### src/rtl/mem_byte_bridge.sv
// -----------------------------------------------------------------------------
// mem_byte_bridge
//
// Splits one CPU load/store of 1, 2, 4 or 8 bytes into a sequence of
// single-byte transactions on the byte-serial main-memory port. Load data is
// reassembled little-endian and sign- or zero-extended to DATA_W. Unmapped
// addresses, read-response timeouts and sizes wider than MAX_BYTES complete
// with an error response. Exactly one response is produced per accepted
// request.
//
// Parameters
//   ADDR_W     CPU address width (zero-extended onto the 64-bit memory addr)
//   MAX_BYTES  widest access in bytes: 1, 2, 4 or 8 (DATA_W = 8*MAX_BYTES)
//   TIMEOUT    cycles after a read accept before the read is declared lost
//
// Ports
//   clk, rstn                 clock (posedge), asynchronous active-low reset
//   req_valid / req_ready     CPU request handshake
//   req_write, req_addr,
//   req_size, req_unsigned,
//   req_wdata                 request fields, latched on acceptance
//   resp_valid                one-cycle completion pulse
//   resp_rdata, resp_err      extended load data (0 for stores/errors), error
//   mode, valid, ready        byte request to memory (mode 1 = write)
//   addr, w_data              byte address and write byte
//   r_data_valid, r_data      returned read byte
//   invalid_addr              memory flags the accepted address as unmapped
// -----------------------------------------------------------------------------
module mem_byte_bridge #(
    parameter int ADDR_W    = 64,
    parameter int MAX_BYTES = 8,
    parameter int TIMEOUT   = 255
) (
    input  logic                   clk,
    input  logic                   rstn,
    // CPU side
    input  logic                   req_valid,
    output logic                   req_ready,
    input  logic                   req_write,
    input  logic [ADDR_W-1:0]      req_addr,
    input  logic [1:0]             req_size,
    input  logic                   req_unsigned,
    input  logic [8*MAX_BYTES-1:0] req_wdata,
    output logic                   resp_valid,
    output logic [8*MAX_BYTES-1:0] resp_rdata,
    output logic                   resp_err,
    // Memory side
    output logic                   mode,
    output logic                   valid,
    input  logic                   ready,
    output logic [63:0]            addr,
    output logic [7:0]             w_data,
    input  logic                   r_data_valid,
    input  logic [7:0]             r_data,
    input  logic                   invalid_addr
);

    localparam int DATA_W = 8 * MAX_BYTES;
    localparam int IDX_W  = (MAX_BYTES > 1) ? $clog2(MAX_BYTES) : 1;
    localparam int CNT_W  = 17;

    localparam logic [1:0] S_IDLE   = 2'd0;
    localparam logic [1:0] S_ISSUE  = 2'd1;
    localparam logic [1:0] S_WAIT_R = 2'd2;
    localparam logic [1:0] S_RESP   = 2'd3;

    // Byte count of an access of the given size code.
    function automatic int size_bytes(input logic [1:0] size);
        return 1 << size;
    endfunction

    // Sign- or zero-extend the low 8*N bits of the assembled load word.
    // The value is left-justified, then shifted back down with an arithmetic
    // shift (signed) or a logical shift (unsigned).
    function automatic logic [DATA_W-1:0] extend_load(
        input logic [DATA_W-1:0] raw,
        input logic [1:0]        size,
        input logic              uns
    );
        int                        nbits;
        int                        sh;
        logic signed [DATA_W-1:0]  sx;
        logic        [DATA_W-1:0]  ux;
        nbits = 8 * size_bytes(size);
        if (nbits > DATA_W) nbits = DATA_W;
        sh = DATA_W - nbits;
        ux = raw << sh;
        sx = raw << sh;
        if (uns) return ux >> sh;
        return $unsigned(sx >>> sh);
    endfunction

    logic [1:0]        state;
    logic [IDX_W-1:0]  idx;
    logic [CNT_W-1:0]  tcnt;
    logic              err_p0;
    logic              write_p0;
    logic [1:0]        size_p0;
    logic              unsigned_p0;
    logic [ADDR_W-1:0] addr_p0;
    logic [DATA_W-1:0] wdata_p0;
    logic [DATA_W-1:0] rbuf_p0;

    logic              size_ok;
    logic              last_byte;
    logic              timed_out;
    logic [ADDR_W-1:0] byte_addr;
    logic              issue;
    logic              resp;

    assign size_ok   = size_bytes(req_size) <= MAX_BYTES;
    assign last_byte = int'(idx) == size_bytes(size_p0) - 1;
    // tcnt holds the number of cycles since the read accept; leave WAIT_R
    // so that the error response lands TIMEOUT cycles after the accept.
    assign timed_out = int'(tcnt) + 1 >= TIMEOUT;
    assign byte_addr = addr_p0 + ADDR_W'(idx);

    // ---- stage p0: request capture and byte sequencing ----
    always_ff @(posedge clk or negedge rstn) begin
        if (!rstn) begin
            state       <= S_IDLE;
            idx         <= '0;
            tcnt        <= '0;
            err_p0      <= 1'b0;
            write_p0    <= 1'b0;
            size_p0     <= 2'd0;
            unsigned_p0 <= 1'b0;
        end else begin
            case (state)
                S_IDLE: begin
                    if (req_valid) begin
                        write_p0    <= req_write;
                        size_p0     <= req_size;
                        unsigned_p0 <= req_unsigned;
                        idx         <= '0;
                        err_p0      <= !size_ok;
                        state       <= size_ok ? S_ISSUE : S_RESP;
                    end
                end
                S_ISSUE: begin
                    if (ready) begin
                        if (invalid_addr) begin
                            err_p0 <= 1'b1;
                            state  <= S_RESP;
                        end else if (write_p0) begin
                            if (last_byte) state <= S_RESP;
                            else           idx   <= idx + 1'b1;
                        end else begin
                            tcnt  <= CNT_W'(1);
                            state <= S_WAIT_R;
                        end
                    end
                end
                S_WAIT_R: begin
                    if (r_data_valid) begin
                        if (last_byte) begin
                            state <= S_RESP;
                        end else begin
                            idx   <= idx + 1'b1;
                            state <= S_ISSUE;
                        end
                    end else if (timed_out) begin
                        err_p0 <= 1'b1;
                        state  <= S_RESP;
                    end else begin
                        tcnt <= tcnt + 1'b1;
                    end
                end
                default: begin
                    state <= S_IDLE;
                end
            endcase
        end
    end

    // Data registers carry no reset: every output that shows them is gated
    // by the state, so their contents are never visible out of context.
    always_ff @(posedge clk) begin
        if (state == S_IDLE && req_valid) begin
            addr_p0  <= req_addr;
            wdata_p0 <= req_wdata;
        end
        if (state == S_WAIT_R && r_data_valid) begin
            rbuf_p0[{idx, 3'b000} +: 8] <= r_data;
        end
    end

    // ---- stage p1: memory port and response outputs ----
    assign issue = (state == S_ISSUE);
    assign resp  = (state == S_RESP);

    assign req_ready  = (state == S_IDLE);
    assign valid      = issue;
    assign mode       = issue & write_p0;
    assign addr       = issue ? 64'(byte_addr) : 64'd0;
    assign w_data     = (issue && write_p0) ? wdata_p0[{idx, 3'b000} +: 8] : 8'd0;
    assign resp_valid = resp;
    assign resp_err   = resp & err_p0;
    assign resp_rdata = (resp && !err_p0 && !write_p0)
                        ? extend_load(rbuf_p0, size_p0, unsigned_p0)
                        : '0;

endmodule
### config.mk
export PLATFORM = ihp-sg13g2
export DESIGN_NAME = mem_byte_bridge
export DESIGN_NICKNAME = d
export VERILOG_FILES = /design/src/rtl/mem_byte_bridge.sv
export SDC_FILE = /design/constraint.sdc
export NUM_CORES = 1
export LEC_CHECK = 0
export BUFFER_PORTS_ARGS = -buffer_cell sg13g2_buf_4
export CORE_ASPECT_RATIO = 0.8
export CORE_MARGIN = 17
export CORE_UTILIZATION = 58
export DETAILED_ROUTE_END_ITERATION = 16
export PLACE_DENSITY = 0.89
export RECOVER_POWER = 100
export SLEW_MARGIN = 40
export SYNTH_ARGS = -nofsm -noshare
export SYNTH_HDL_FRONTEND = slang
export SYNTH_SLANG_ARGS = --single-unit
### constraint.sdc
create_clock -name clk -period 2.95 [get_ports clk]
set_input_delay 0.1475 -clock clk [delete_from_list [all_inputs] [get_ports clk]]
set_output_delay 0.1475 -clock clk [all_outputs]
set_load 0.01 [all_outputs]
## Yosys cells after proc, flatten, opt, wreduce, memory -nomap -nowiden

Cells that the tools add are included.

| operators by class | value |
|---|---|
| order comparisons | 3 |
| equal/unequal tests | 16 |
| bitwise operators | 2 |
| mux-type cells | 37 |
| div/mod/pow operators | 0 |
| shift operators | 8 |
| add/subtract/negate cells | 7 |
| multiply operators | 0 |
| reductions and logical operators | 16 |

Operators by type and width:

| operator | count |
|---|---|
| $mux W64 | 4 |
| $mux W17 | 5 |
| $add A64 B3 Y64 | 1 |
| $bwmux W64 | 1 |
| $shift A8 B8 Y64 const A | 1 |
| $shiftx A64 B7 Y8 | 1 |
| $shiftx A8 B8 Y64 | 1 |
| $shl A1 B2 Y32 const A | 2 |
| $shl A64 B32 Y64 | 1 |
| $shr A64 B32 Y64 | 1 |
| $sshr A64 B32 Y64 | 1 |
| $pmux W17 S2 | 1 |
| $eq A4 B32 Y1 | 1 |
| $gt A32 B8 Y1 const B | 1 |
| $le A32 B5 Y1 const B | 1 |
| $mux W32 | 1 |
| $sub A32 B2 Y32 const B | 1 |
| $sub A8 B32 Y32 const A | 1 |
| $ne A2 B2 Y1 const B | 10 |
| $add A17 B1 Y18 const B | 1 |
| $ge A18 B8 Y1 const B | 1 |
| $mux W2 | 9 |
| $mux W3 | 6 |
| $reduce_and A6 Y1 | 3 |
| other kinds (20) | 33 |

| word-level totals | value |
|---|---|
| RAM bits | 0 |
| flip-flop bits (word level) | 219 |
| word-level logic and storage cells | 99 |
| ROM bits | 0 |
| bits of input ports | 146 |
| bits in latches | 0 |
| output and inout port bits | 141 |
| memories | 0 |

## Logic depth before layout (Yosys ltp)

Gate-level depths: netlist of the first run.

| depth | value |
|---|---|
| depth after elaboration | 9 |
| gate-level depth with buffers | 11 |
| gate-level depth less buffers | 6 |

## Worst setup path after synthesis of the first run

Ideal clock, no wire load.

| path | value |
|---|---|
| kind | register to output |
| start point | reg addr_p0[38] |
| end point | out addr[58] |
| path slack | 1,512 ps |
| arrival | 1,291 ps |
| cell stages (with the launch flop) | 9 |
| buffers on the path | 2 |
| data required time | 2,803 ps |
| cell sequence | dfrbpq_1 > nand4_1 > buf_2 > or4_2 > buf_1 > or4_1 > nor4_1 > xnor2_1 > nor2_1 |

| between the ends | value |
|---|---|
| longest elaborated chain between the ends | 2 |

RTL lines:

| element | line | source |
|---|---|---|
| start: declaration | 100 | `logic [ADDR_W-1:0] addr_p0;` |
| start signal: assignment | 180 | `addr_p0 <= req_addr;` |
| $add A64 B3 Y64 | 116 | `assign byte_addr = addr_p0 + ADDR_W'(idx);` |
| $mux W64 | 195 | `assign addr = issue ? 64'(byte_addr) : 64'd0;` |
| end: declaration | 51 | `output logic [63:0] addr,` |

No other way between the ends.

## Final worst setup path of the first run

| path | value |
|---|---|
| start point | reg addr_p0[39] |
| end point | out addr[63] |

Same word-level chain as after synthesis.

==> results of run 1 <==
[cells in the final DEF, fill, tap and decap left out, types with 5 or more instances in the layout]
master           n
dfrbpq_1       219
mux2_1         195
tiehi          192
buf_4          148
dlygate4sd2_1  117
buf_1          105
nor2_1          96
nand2_1         81
a21oi_1         79
xnor2_1         39
buf_16          29
and2_1          28
nor4_1          27
o21ai_1         26
xor2_1          26
nor3_1          25
inv_1           24
nand3_1         22
nand4_1         20
mux4_1          16
nor2b_1         12
or2_1            7
nand2b_1         6
a21o_1           6
buf_8            5
[layout make-up]
type / count / area (um2) / area share [%]
inverters: 24 / 131 / 0.476
flip-flops and latches: 219 / 10700 / 39.1
repair buffers: 370 / 4610 / 16.8
multi-input cells: 735 / 9150 / 33.3
tie cells: 192 / 1390 / 5.08
clock buffers: 34 / 1430 / 5.22
[power breakdown]
part / internal (W) / total (W) / switching (W)
clock: 0.00154 / 0.00239 / 0.000843
combinational: 0.00208 / 0.00378 / 0.00170
sequential: 0.00582 / 0.00654 / 0.000712
[metrics by stage]
stage / power, W / worst slack, ns / area [um2] / instances / hold slack, ns
after detailed placement: 0.0105 / 0.972 / 26200 / 1540 / 0.266
after CTS: 0.0129 / 0.617 / 27600 / 1574 / 0.0157
after global placement: 0.0103 / 1.09 / 26200 / 1540 / 0.264
final: 0.0127 / 0.424 / 27400 / 1574 / 0.0360
after floorplan: 0.00891 / 1.51 / 22300 / 1271 / 0.245
after global routing: 0.0132 / 0.274 / 27400 / 1574 / 0.00578
[final timing paths]
kind / start / endpoint / slack [ns] / cells past startpoint
max: addr_p0[39]$_DFFE_PP_ / addr[63] / 0.42 / 7
min: req_addr[37] / addr_p0[37]$_DFFE_PP_ / 0.04 / 2
max reg2reg: state[1]$_DFFE_PN0P_ / addr_p0[5]$_DFFE_PP_ / 1.01 / 7
min reg2reg: tcnt[11]$_DFFE_PN0P_ / tcnt[11]$_DFFE_PN0P_ / 0.27 / 1
max in group asynchronous: rstn / idx[0]$_DFFE_PN0P_ / 2.12 / 4
min in group asynchronous: rstn / tcnt[12]$_DFFE_PN0P_ / 0.09 / 1
[routing by layer]
layer,GRT usage (%),routed length (um),up-vias
Metal1,-,-,4719
Metal2,30.2,25300,4215
Metal3,18.2,19900,215
Metal4,0.315,1420,2
Metal5,0,2,-
[cell families after synthesis]
| logic type | share of synthesized area, % |
|---|---|
| XOR/XNOR | 4.51 |
| other | 0.0347 |
| buffers and inverters | 4.66 |
| flip-flops | 51.3 |
| AO/OA/AOI/OAI | 5.15 |
| AND/OR/NAND/NOR | 14.4 |
| multiplexers | 19.9 |
[critical path, stage by stage (launching register included)]
cell and delay, ns:
dfrbpq_1 0.22, nand4_1 0.25, nor4_1 0.63, nand4_1 0.31
nor4_1 0.31, nand3_1 0.14, a21oi_1 0.10, buf_4 0.11
[sequential cells by signal, summed over array words and instances (netlist names)]
| name | cells |
|---|---|
| addr_p0 | 64 |
| err_p0 | 1 |
| idx | 3 |
| rbuf_p0 | 64 |
| size_p0 | 2 |
| state | 2 |
| tcnt | 17 |
| unsigned_p0 | 1 |
| wdata_p0 | 64 |
| write_p0 | 1 |
==> flow_summary.json, run 1 <==
{
  "cts_tree": "done",
  "drc": 0,
  "drt_wl_total_um": 46600,
  "vdd.ir_drop.worst_v": 0.00907,
  "initial_core_util_pct": 59.4,
  "antenna_left": 0,
  "cp-start-kind": "register",
  "ctsHoldBuffers": 0,
  "clock-root-buffer": "buf_8",
  "clock_path_buffers": 3,
  "portBuffers": 286,
  "cap_viol_max_count": 0,
  "antenna_found_initial": 0,
  "grt_pass1_wl_um": 69300,
  "synth.area.top_cells": "dfrbpq_1, mux2_1, a21oi_1",
  "finalClockSkew_ns": 0.00726,
  "grt-ovfl-total": 0,
  "tightest_slew_ns": 0.930,
  "yosysWarnings": 1,
  "synth.avg_cell_area_um2": 19.4,
  "yosysTopAreaCell": "dfrbpq_1",
  "hold_path_class": "input port to register",
  "final-setup-viol-count": 0,
  "cts_sinks": 219,
  "taps": 0,
  "synth_cell_types": 36,
  "synth.yosys.seq_area_share_pct": 51.3,
  "end_kind": "output port",
  "post-route-min-period_ns": 2.53,
  "vias": 9151,
  "synthTopCellsByCount": "dfrbpq_1, mux2_1, nor2_1, nand2_1, a21oi_1",
  "cts_made_buffers": 33,
  "ys.flop_type": "dfrbpq_1",
  "vias_per_cell": 5.81,
  "n_fill_cell": 1376,
  "grt_max_degree": 9,
  "rows": 44,
  "yosysTopAreaCellShare_pct": 51.3,
  "die_area_um2": 50200,
  "design.core.area_um2": 35200,
  "io_pins": 287,
  "critPathMaxFanout": 7,
  "first_iter_violations": 433,
  "max_freq_mhz": 396,
  "first_pass_iters": 5,
  "drv_fanout": 0,
  "status": "finished, final reports clean",
  "syn_to_final_growth_pct": 31.3,
  "critPathArrivalTime_ns": 2.38,
  "hold_viol": 0,
  "worst-setup-path-type": "register to output port",
  "gp_congestion": 0.583,
  "clk_pin_slew_ns": 0.03,
  "ctsResizeCount": 0,
  "clock_latency_ns": 0.30,
  "avgRoutedWirePerCell_um": 29.6,
  "p_per_area_nw_per_um2": 463,
  "grt_pass1_vias": 9476,
  "htreeDepth": 2,
  "syn-instance-count": 1080,
  "cp.required_ns": 2.80,
  "track_usage_pct": 11.8,
  "rsz0062_at_grt": "false",
  "postLayoutCoreUtil_pct": 78.0,
  "cts_setup_buffers": 0,
  "p_leak_nw": 693,
  "maxSlewViolCount": 0,
  "fin_nets": 1721,
  "slew_headroom_pct": 62.9,
  "die_height_um": 204,
  "synth_seq_cells": 219,
  "hpwl_um": 36300,
  "yosysMostFrequentCell": "dfrbpq_1",
  "drive_gt1_share_pct": 11.8,
  "die_w_um": 246,
  "syn_area_um2": 20900,
  "n_antenna_cell": 0,
  "period_share_pct": 85.6,
  "tns_ns": 0
}
Power figures use the tool's default switching activity.
==> run 2: changes to the inputs <==
--- a/config.mk
+++ b/config.mk
@@ -10,7 +10,7 @@
 export CORE_MARGIN = 17
 export CORE_UTILIZATION = 58
 export DETAILED_ROUTE_END_ITERATION = 16
-export PLACE_DENSITY = 0.89
+export PLACE_DENSITY_LB_ADDON = 0.25
 export RECOVER_POWER = 100
 export SLEW_MARGIN = 40
 export SYNTH_ARGS = -nofsm -noshare
==> flow_summary.json, run 2 (same netlist as run 1, synthesis figures left out) <==
{
  "cp-start-kind": "register",
  "antenna_left": 0,
  "worst-setup-path-type": "register to output port",
  "maxSlewViolCount": 0,
  "cts_tree": "done",
  "n_fill_cell": 1386,
  "ctsHoldBuffers": 0,
  "die_height_um": 204,
  "avgRoutedWirePerCell_um": 29.1,
  "clock_latency_ns": 0.30,
  "rsz0062_at_grt": "false",
  "tightest_slew_ns": 0.749,
  "wirelength_metal2_um": 24700,
  "hold_path_class": "input port to register",
  "drv_fanout": 0,
  "hold_viol": 0,
  "clk_pin_slew_ns": 0.03,
  "slew_headroom_pct": 70.1,
  "initial_core_util_pct": 59.4,
  "cts_sinks": 219,
  "drive_gt1_share_pct": 11.8,
  "die_w_um": 246,
  "period_share_pct": 86.2,
  "hpwl_um": 36500,
  "die_area_um2": 50200,
  "fin_area_um2": 27500,
  "drc": 0,
  "fin_nets": 1724,
  "path_cells": "nand4_1 > nor4_1 > nand4_1 > nor4_2 > a21o_1 > a21oi_1 > dlygate4sd2_1",
  "first_iter_violations": 444,
  "gp_congestion": 0.574,
  "p_leak_nw": 692,
  "max_freq_mhz": 393,
  "crit_buf_inv": 1,
  "cts_made_buffers": 33,
  "rows": 44,
  "reg2reg_slack_ns": 1.01,
  "grt_pass1_wl_um": 68800,
  "hold_depth": 2,
  "n_antenna_cell": 0,
  "finalClockSkew_ns": 0.00736,
  "cts_setup_buffers": 0,
  "io_pins": 287,
  "hp-start": "req_addr[14]",
  "wl_metal4_um": 1020,
  "vdd.ir_drop.worst_v": 0.00672,
  "tns_ns": 0,
  "design.core.area_um2": 35200,
  "layout_common_cells": "dfrbpq_1, mux2_1, tiehi",
  "p_per_area_nw_per_um2": 461,
  "syn_to_final_growth_pct": 31.3,
  "drt_wl_total_um": 45900,
  "ctsResizeCount": 0,
  "reg2reg_to": "addr_p0[25]$_DFFE_PP_",
  "cpMostUsedCell": "nand4_1",
  "grt_pass1_vias": 9525,
  "taps": 0,
  "r2r_cells": 7,
  "layout_commonest_cell": "dfrbpq_1",
  "first_pass_iters": 5,
  "vias": 8974,
  "critPathMaxFanout": 7,
  "clock-root-buffer": "buf_8",
  "cap_viol_max_count": 0,
  "placed_area_um2": 26200,
  "grt_max_degree": 9,
  "reg2reg_from": "state[0]$_DFFE_PN0P_",
  "postLayoutCoreUtil_pct": 78.0,
  "critPathArrivalTime_ns": 2.40,
  "cp.required_ns": 2.80,
  "htreeDepth": 2,
  "end_kind": "output port",
  "grt-ovfl-total": 0,
  "crit_slowest_cell": "nor4_1",
  "clock_path_buffers": 3,
  "final-setup-viol-count": 0,
  "vias_per_cell": 5.69,
  "track_usage_pct": 11.7,
  "post-route-min-period_ns": 2.54,
  "antenna_found_initial": 0,
  "status": "finished, final reports clean",
  "top_regs": "addr_p0 (64), rbuf_p0 (64), wdata_p0 (64)",
  "crit_family": "simple AND/OR/NAND/NOR gates",
  "metal3WireLength_um": 20200,
  "whs_endpoint": "addr_p0[14]$_DFFE_PP_",
  "portBuffers": 286,
  "cpPeakStageDelay_ns": 0.54
}
## run 2: changes by cell type in the layout (fill, tap and decap cells not counted)
cell,previous run,this run
nor3_2,1,0
buf_4,148,149
nor3_1,25,26
dlygate4sd2_1,117,114
nor4_2,0,1
buf_1,105,110
nor4_1,27,26
## run 2: stage by stage
stage	instances	hold slack, ns	setup WS (ns)	power, W
detailed placement	1543	0.266	0.978	0.0105
CTS	1577	0.0139	0.639	0.0129
global route	1577	0.00689	0.231	0.0132
finish	1577	0.0408	0.407	0.0127
global placement	1543	0.264	1.05	0.0103
floorplan	1271	0.245	1.51	0.00891
## run 2: power breakdown
group	internal, W	total, W	switching, W
logic	0.00207	0.00373	0.00166
clock network	0.00154	0.00238	0.000831
registers	0.00582	0.00655	0.000723
## run 2: worst register-to-register path, delay by kind of cell, from the launching register on
family        cells  stage delay, ns
buf+inv           4            0.81
flops             1            0.21
mux               1            0.20
simple gates      2            0.60
## run 2: layer usage
layer,up-vias,share of wire [%],track usage [%]
Metal1,4720,-,-
Metal2,4094,54,29.1
Metal3,158,44,18.6
Metal4,2,2.2,0.323
Metal5,-,0.013,0
## run 2: cell type report
cell class / instances / area (um2) / area share [%]
Clock buffer: 34 / 1430 / 5.22
Inverter: 24 / 131 / 0.476
Sequential cell: 219 / 10700 / 39.1
Tie cell: 192 / 1390 / 5.08
Timing Repair Buffer: 373 / 4620 / 16.8
Multi-Input combinational cell: 735 / 9160 / 33.3
## run 2: worst max path at each step
stage,slack (ns),to,start,cells past startpoint
floorplan,1.51,addr[58],addr_p0[38]$_DFFE_PP_,8
global placement,1.05,wdata_p0[12]$_DFFE_PP_,state[0]$_DFFE_PN0P_,7
detailed placement,0.98,addr[48],idx[1]$_DFFE_PN0P_,10
CTS,0.64,addr[48],idx[1]$_DFFE_PN0P_,10
global route,0.23,addr[63],addr_p0[36]$_DFFE_PP_,7
finish,0.41,addr[63],addr_p0[36]$_DFFE_PP_,7
==> run 3: changes to the inputs <==
--- a/config.mk
+++ b/config.mk
@@ -11,7 +11,6 @@
 export CORE_UTILIZATION = 58
 export DETAILED_ROUTE_END_ITERATION = 16
 export PLACE_DENSITY_LB_ADDON = 0.25
-export RECOVER_POWER = 100
 export SLEW_MARGIN = 40
 export SYNTH_ARGS = -nofsm -noshare
 export SYNTH_HDL_FRONTEND = slang
==> constraint.sdc (replaced) <==
create_clock -name clk -period 2.95 [get_ports clk]
set_input_delay 0.295 -clock clk [delete_from_list [all_inputs] [get_ports clk]]
set_output_delay 0.295 -clock clk [all_outputs]
set_load 0.01 [all_outputs]
==> flow_summary.json, run 3 (same netlist as run 1, synthesis figures left out) <==
{
  "first_iter_violations": 416,
  "die_area_um2": 50200,
  "cp.required_ns": 2.65,
  "die_w_um": 246,
  "grt_max_degree": 9,
  "cts_setup_buffers": 0,
  "critPathMaxFanout": 6,
  "finalClockSkew_ns": 0.00666,
  "antenna_found_initial": 0,
  "layout_common_cells": "buf_4, dfrbpq_1, mux2_1",
  "hold_ws_ns": 0.186,
  "drc": 0,
  "rows": 44,
  "clock_path_buffers": 3,
  "syn_to_final_growth_pct": 32.4,
  "drive_gt1_share_pct": 20.8,
  "first_pass_iters": 4,
  "post-route-min-period_ns": 2.54,
  "crit_slowest_cell": "mux4_1",
  "track_usage_pct": 11.9,
  "maxSlewViolCount": 0,
  "end_kind": "output port",
  "cp-start-kind": "register",
  "rsz0062_at_grt": "false",
  "p_leak_nw": 704,
  "die_height_um": 204,
  "vias_per_cell": 5.71,
  "drv_fanout": 0,
  "avgRoutedWirePerCell_um": 29.0,
  "top_regs": "addr_p0 (64), rbuf_p0 (64), wdata_p0 (64)",
  "design.core.area_um2": 35200,
  "initial_core_util_pct": 59.4,
  "worst-setup-path-type": "register to output port",
  "period_share_pct": 86.2,
  "cts_made_buffers": 33,
  "tightest_slew_ns": 0.732,
  "cap_viol_max_count": 0,
  "hpwl_um": 36700,
  "hold_path_class": "input port to async pin",
  "grt_pass1_wl_um": 70300,
  "clock_latency_ns": 0.30,
  "grt-ovfl-total": 0,
  "critPathArrivalTime_ns": 2.25,
  "vdd.ir_drop.worst_v": 0.00444,
  "crit_buf_inv": 6,
  "htreeDepth": 2,
  "drt_wl_total_um": 45800,
  "path_cells": "buf_1 > buf_1 > buf_1 > buf_1 > buf_1 > mux4_1 > nor2b_1 > a21oi_1 > nor2_1 > buf_4",
  "final-setup-viol-count": 0,
  "tns_ns": 0,
  "io_pins": 287,
  "n_antenna_cell": 0,
  "p_per_area_nw_per_um2": 465,
  "max_freq_mhz": 393,
  "layout_commonest_cell": "buf_4",
  "vias": 9009,
  "fin_nets": 1726,
  "cts_tree": "done",
  "ctsHoldBuffers": 0,
  "slew_headroom_pct": 70.8,
  "taps": 0,
  "portBuffers": 286,
  "hold_viol": 0,
  "ctsResizeCount": 0,
  "cpPeakStageDelay_ns": 0.29,
  "cts_sinks": 219,
  "grt_pass1_vias": 9675,
  "clk_pin_slew_ns": 0.03,
  "clock-root-buffer": "buf_8",
  "cpMostUsedCell": "buf_1",
  "antenna_left": 0,
  "gp_congestion": 0.574,
  "crit_family": "buffers and inverters",
  "status": "finished, final reports clean"
}
-- run 3: cell count changes in the layout (fill, tap and decap cells not counted) --
cell / change
buf_4: +137
dlygate4sd2_1: -114
buf_1: -21
nor4_1: -3
nor4_2: +3
nor2_1: -1
nor2_2: +1
nor3_1: -1
nor3_2: +1
-- run 3: per-layer routing --
layer   GRT usage, %  part of all wire [%]  up-vias  wire [um]
Metal5             0                     0        -          0
Metal3          18.9                    44      199      20100
Metal2          29.7                    54     4082      24600
Metal1             -                     -     4728          -
Metal4        0.0961                   2.4        0       1100
-- run 3: metrics by stage --
step | util, % | total power, W | setup slack (ns) | instances | cell area (um2)
after floorplan | - | 0.00891 | 1.36 | 1271 | 22300
after global placement | 74.6 | 0.0103 | 0.854 | 1545 | 26200
after CTS | 78.6 | 0.0129 | 0.395 | 1579 | 27700
after detailed placement | 74.6 | 0.0105 | 0.765 | 1545 | 26200
after global routing | 78.6 | 0.0134 | 0.248 | 1579 | 27700
final | 78.6 | 0.0129 | 0.408 | 1579 | 27700
-- run 3: cell type report --
class	count	area (um2)
Multi-Input combinational cell	735	9200
Sequential cell	219	10700
Fill cell	1352	7520
Inverter	24	131
Timing Repair Buffer	375	4800
Tie cell	192	1390
Clock buffer	34	1430
-- run 3: path summary, 6_finish.rpt --
check                                startpoint                    end  slack [ns]  cells past startpoint
min reg2reg                tcnt[14]$_DFFE_PN0P_   tcnt[14]$_DFFE_PN0P_        0.27                      1
max reg2reg                state[1]$_DFFE_PN0P_  rbuf_p0[33]$_DFFE_PP_        1.04                      5
min in group clk                   req_addr[52]  addr_p0[52]$_DFFE_PP_        0.19                      2
max in group asynchronous                  rstn    tcnt[1]$_DFFE_PN0P_        2.25                      3
min                                        rstn   tcnt[14]$_DFFE_PN0P_        0.19                      1
max                          idx[0]$_DFFE_PN0P_              w_data[4]        0.41                     10
-- run 3: worst reg2reg max path: stages (launching register included) --
cell and delay [ns]:
dfrbpq_1 0.23, buf_1 0.15, nor2b_1 0.25, nand3_1 0.24, nor3_1 0.63, mux2_1 0.29
-- run 3: where the power goes --
group / internal (W) / switching, W / total [W]
registers: 0.00582 / 0.000740 / 0.00657
logic: 0.00222 / 0.00171 / 0.00393
clock network: 0.00154 / 0.000831 / 0.00238
total: 0.00958 / 0.00328 / 0.0129
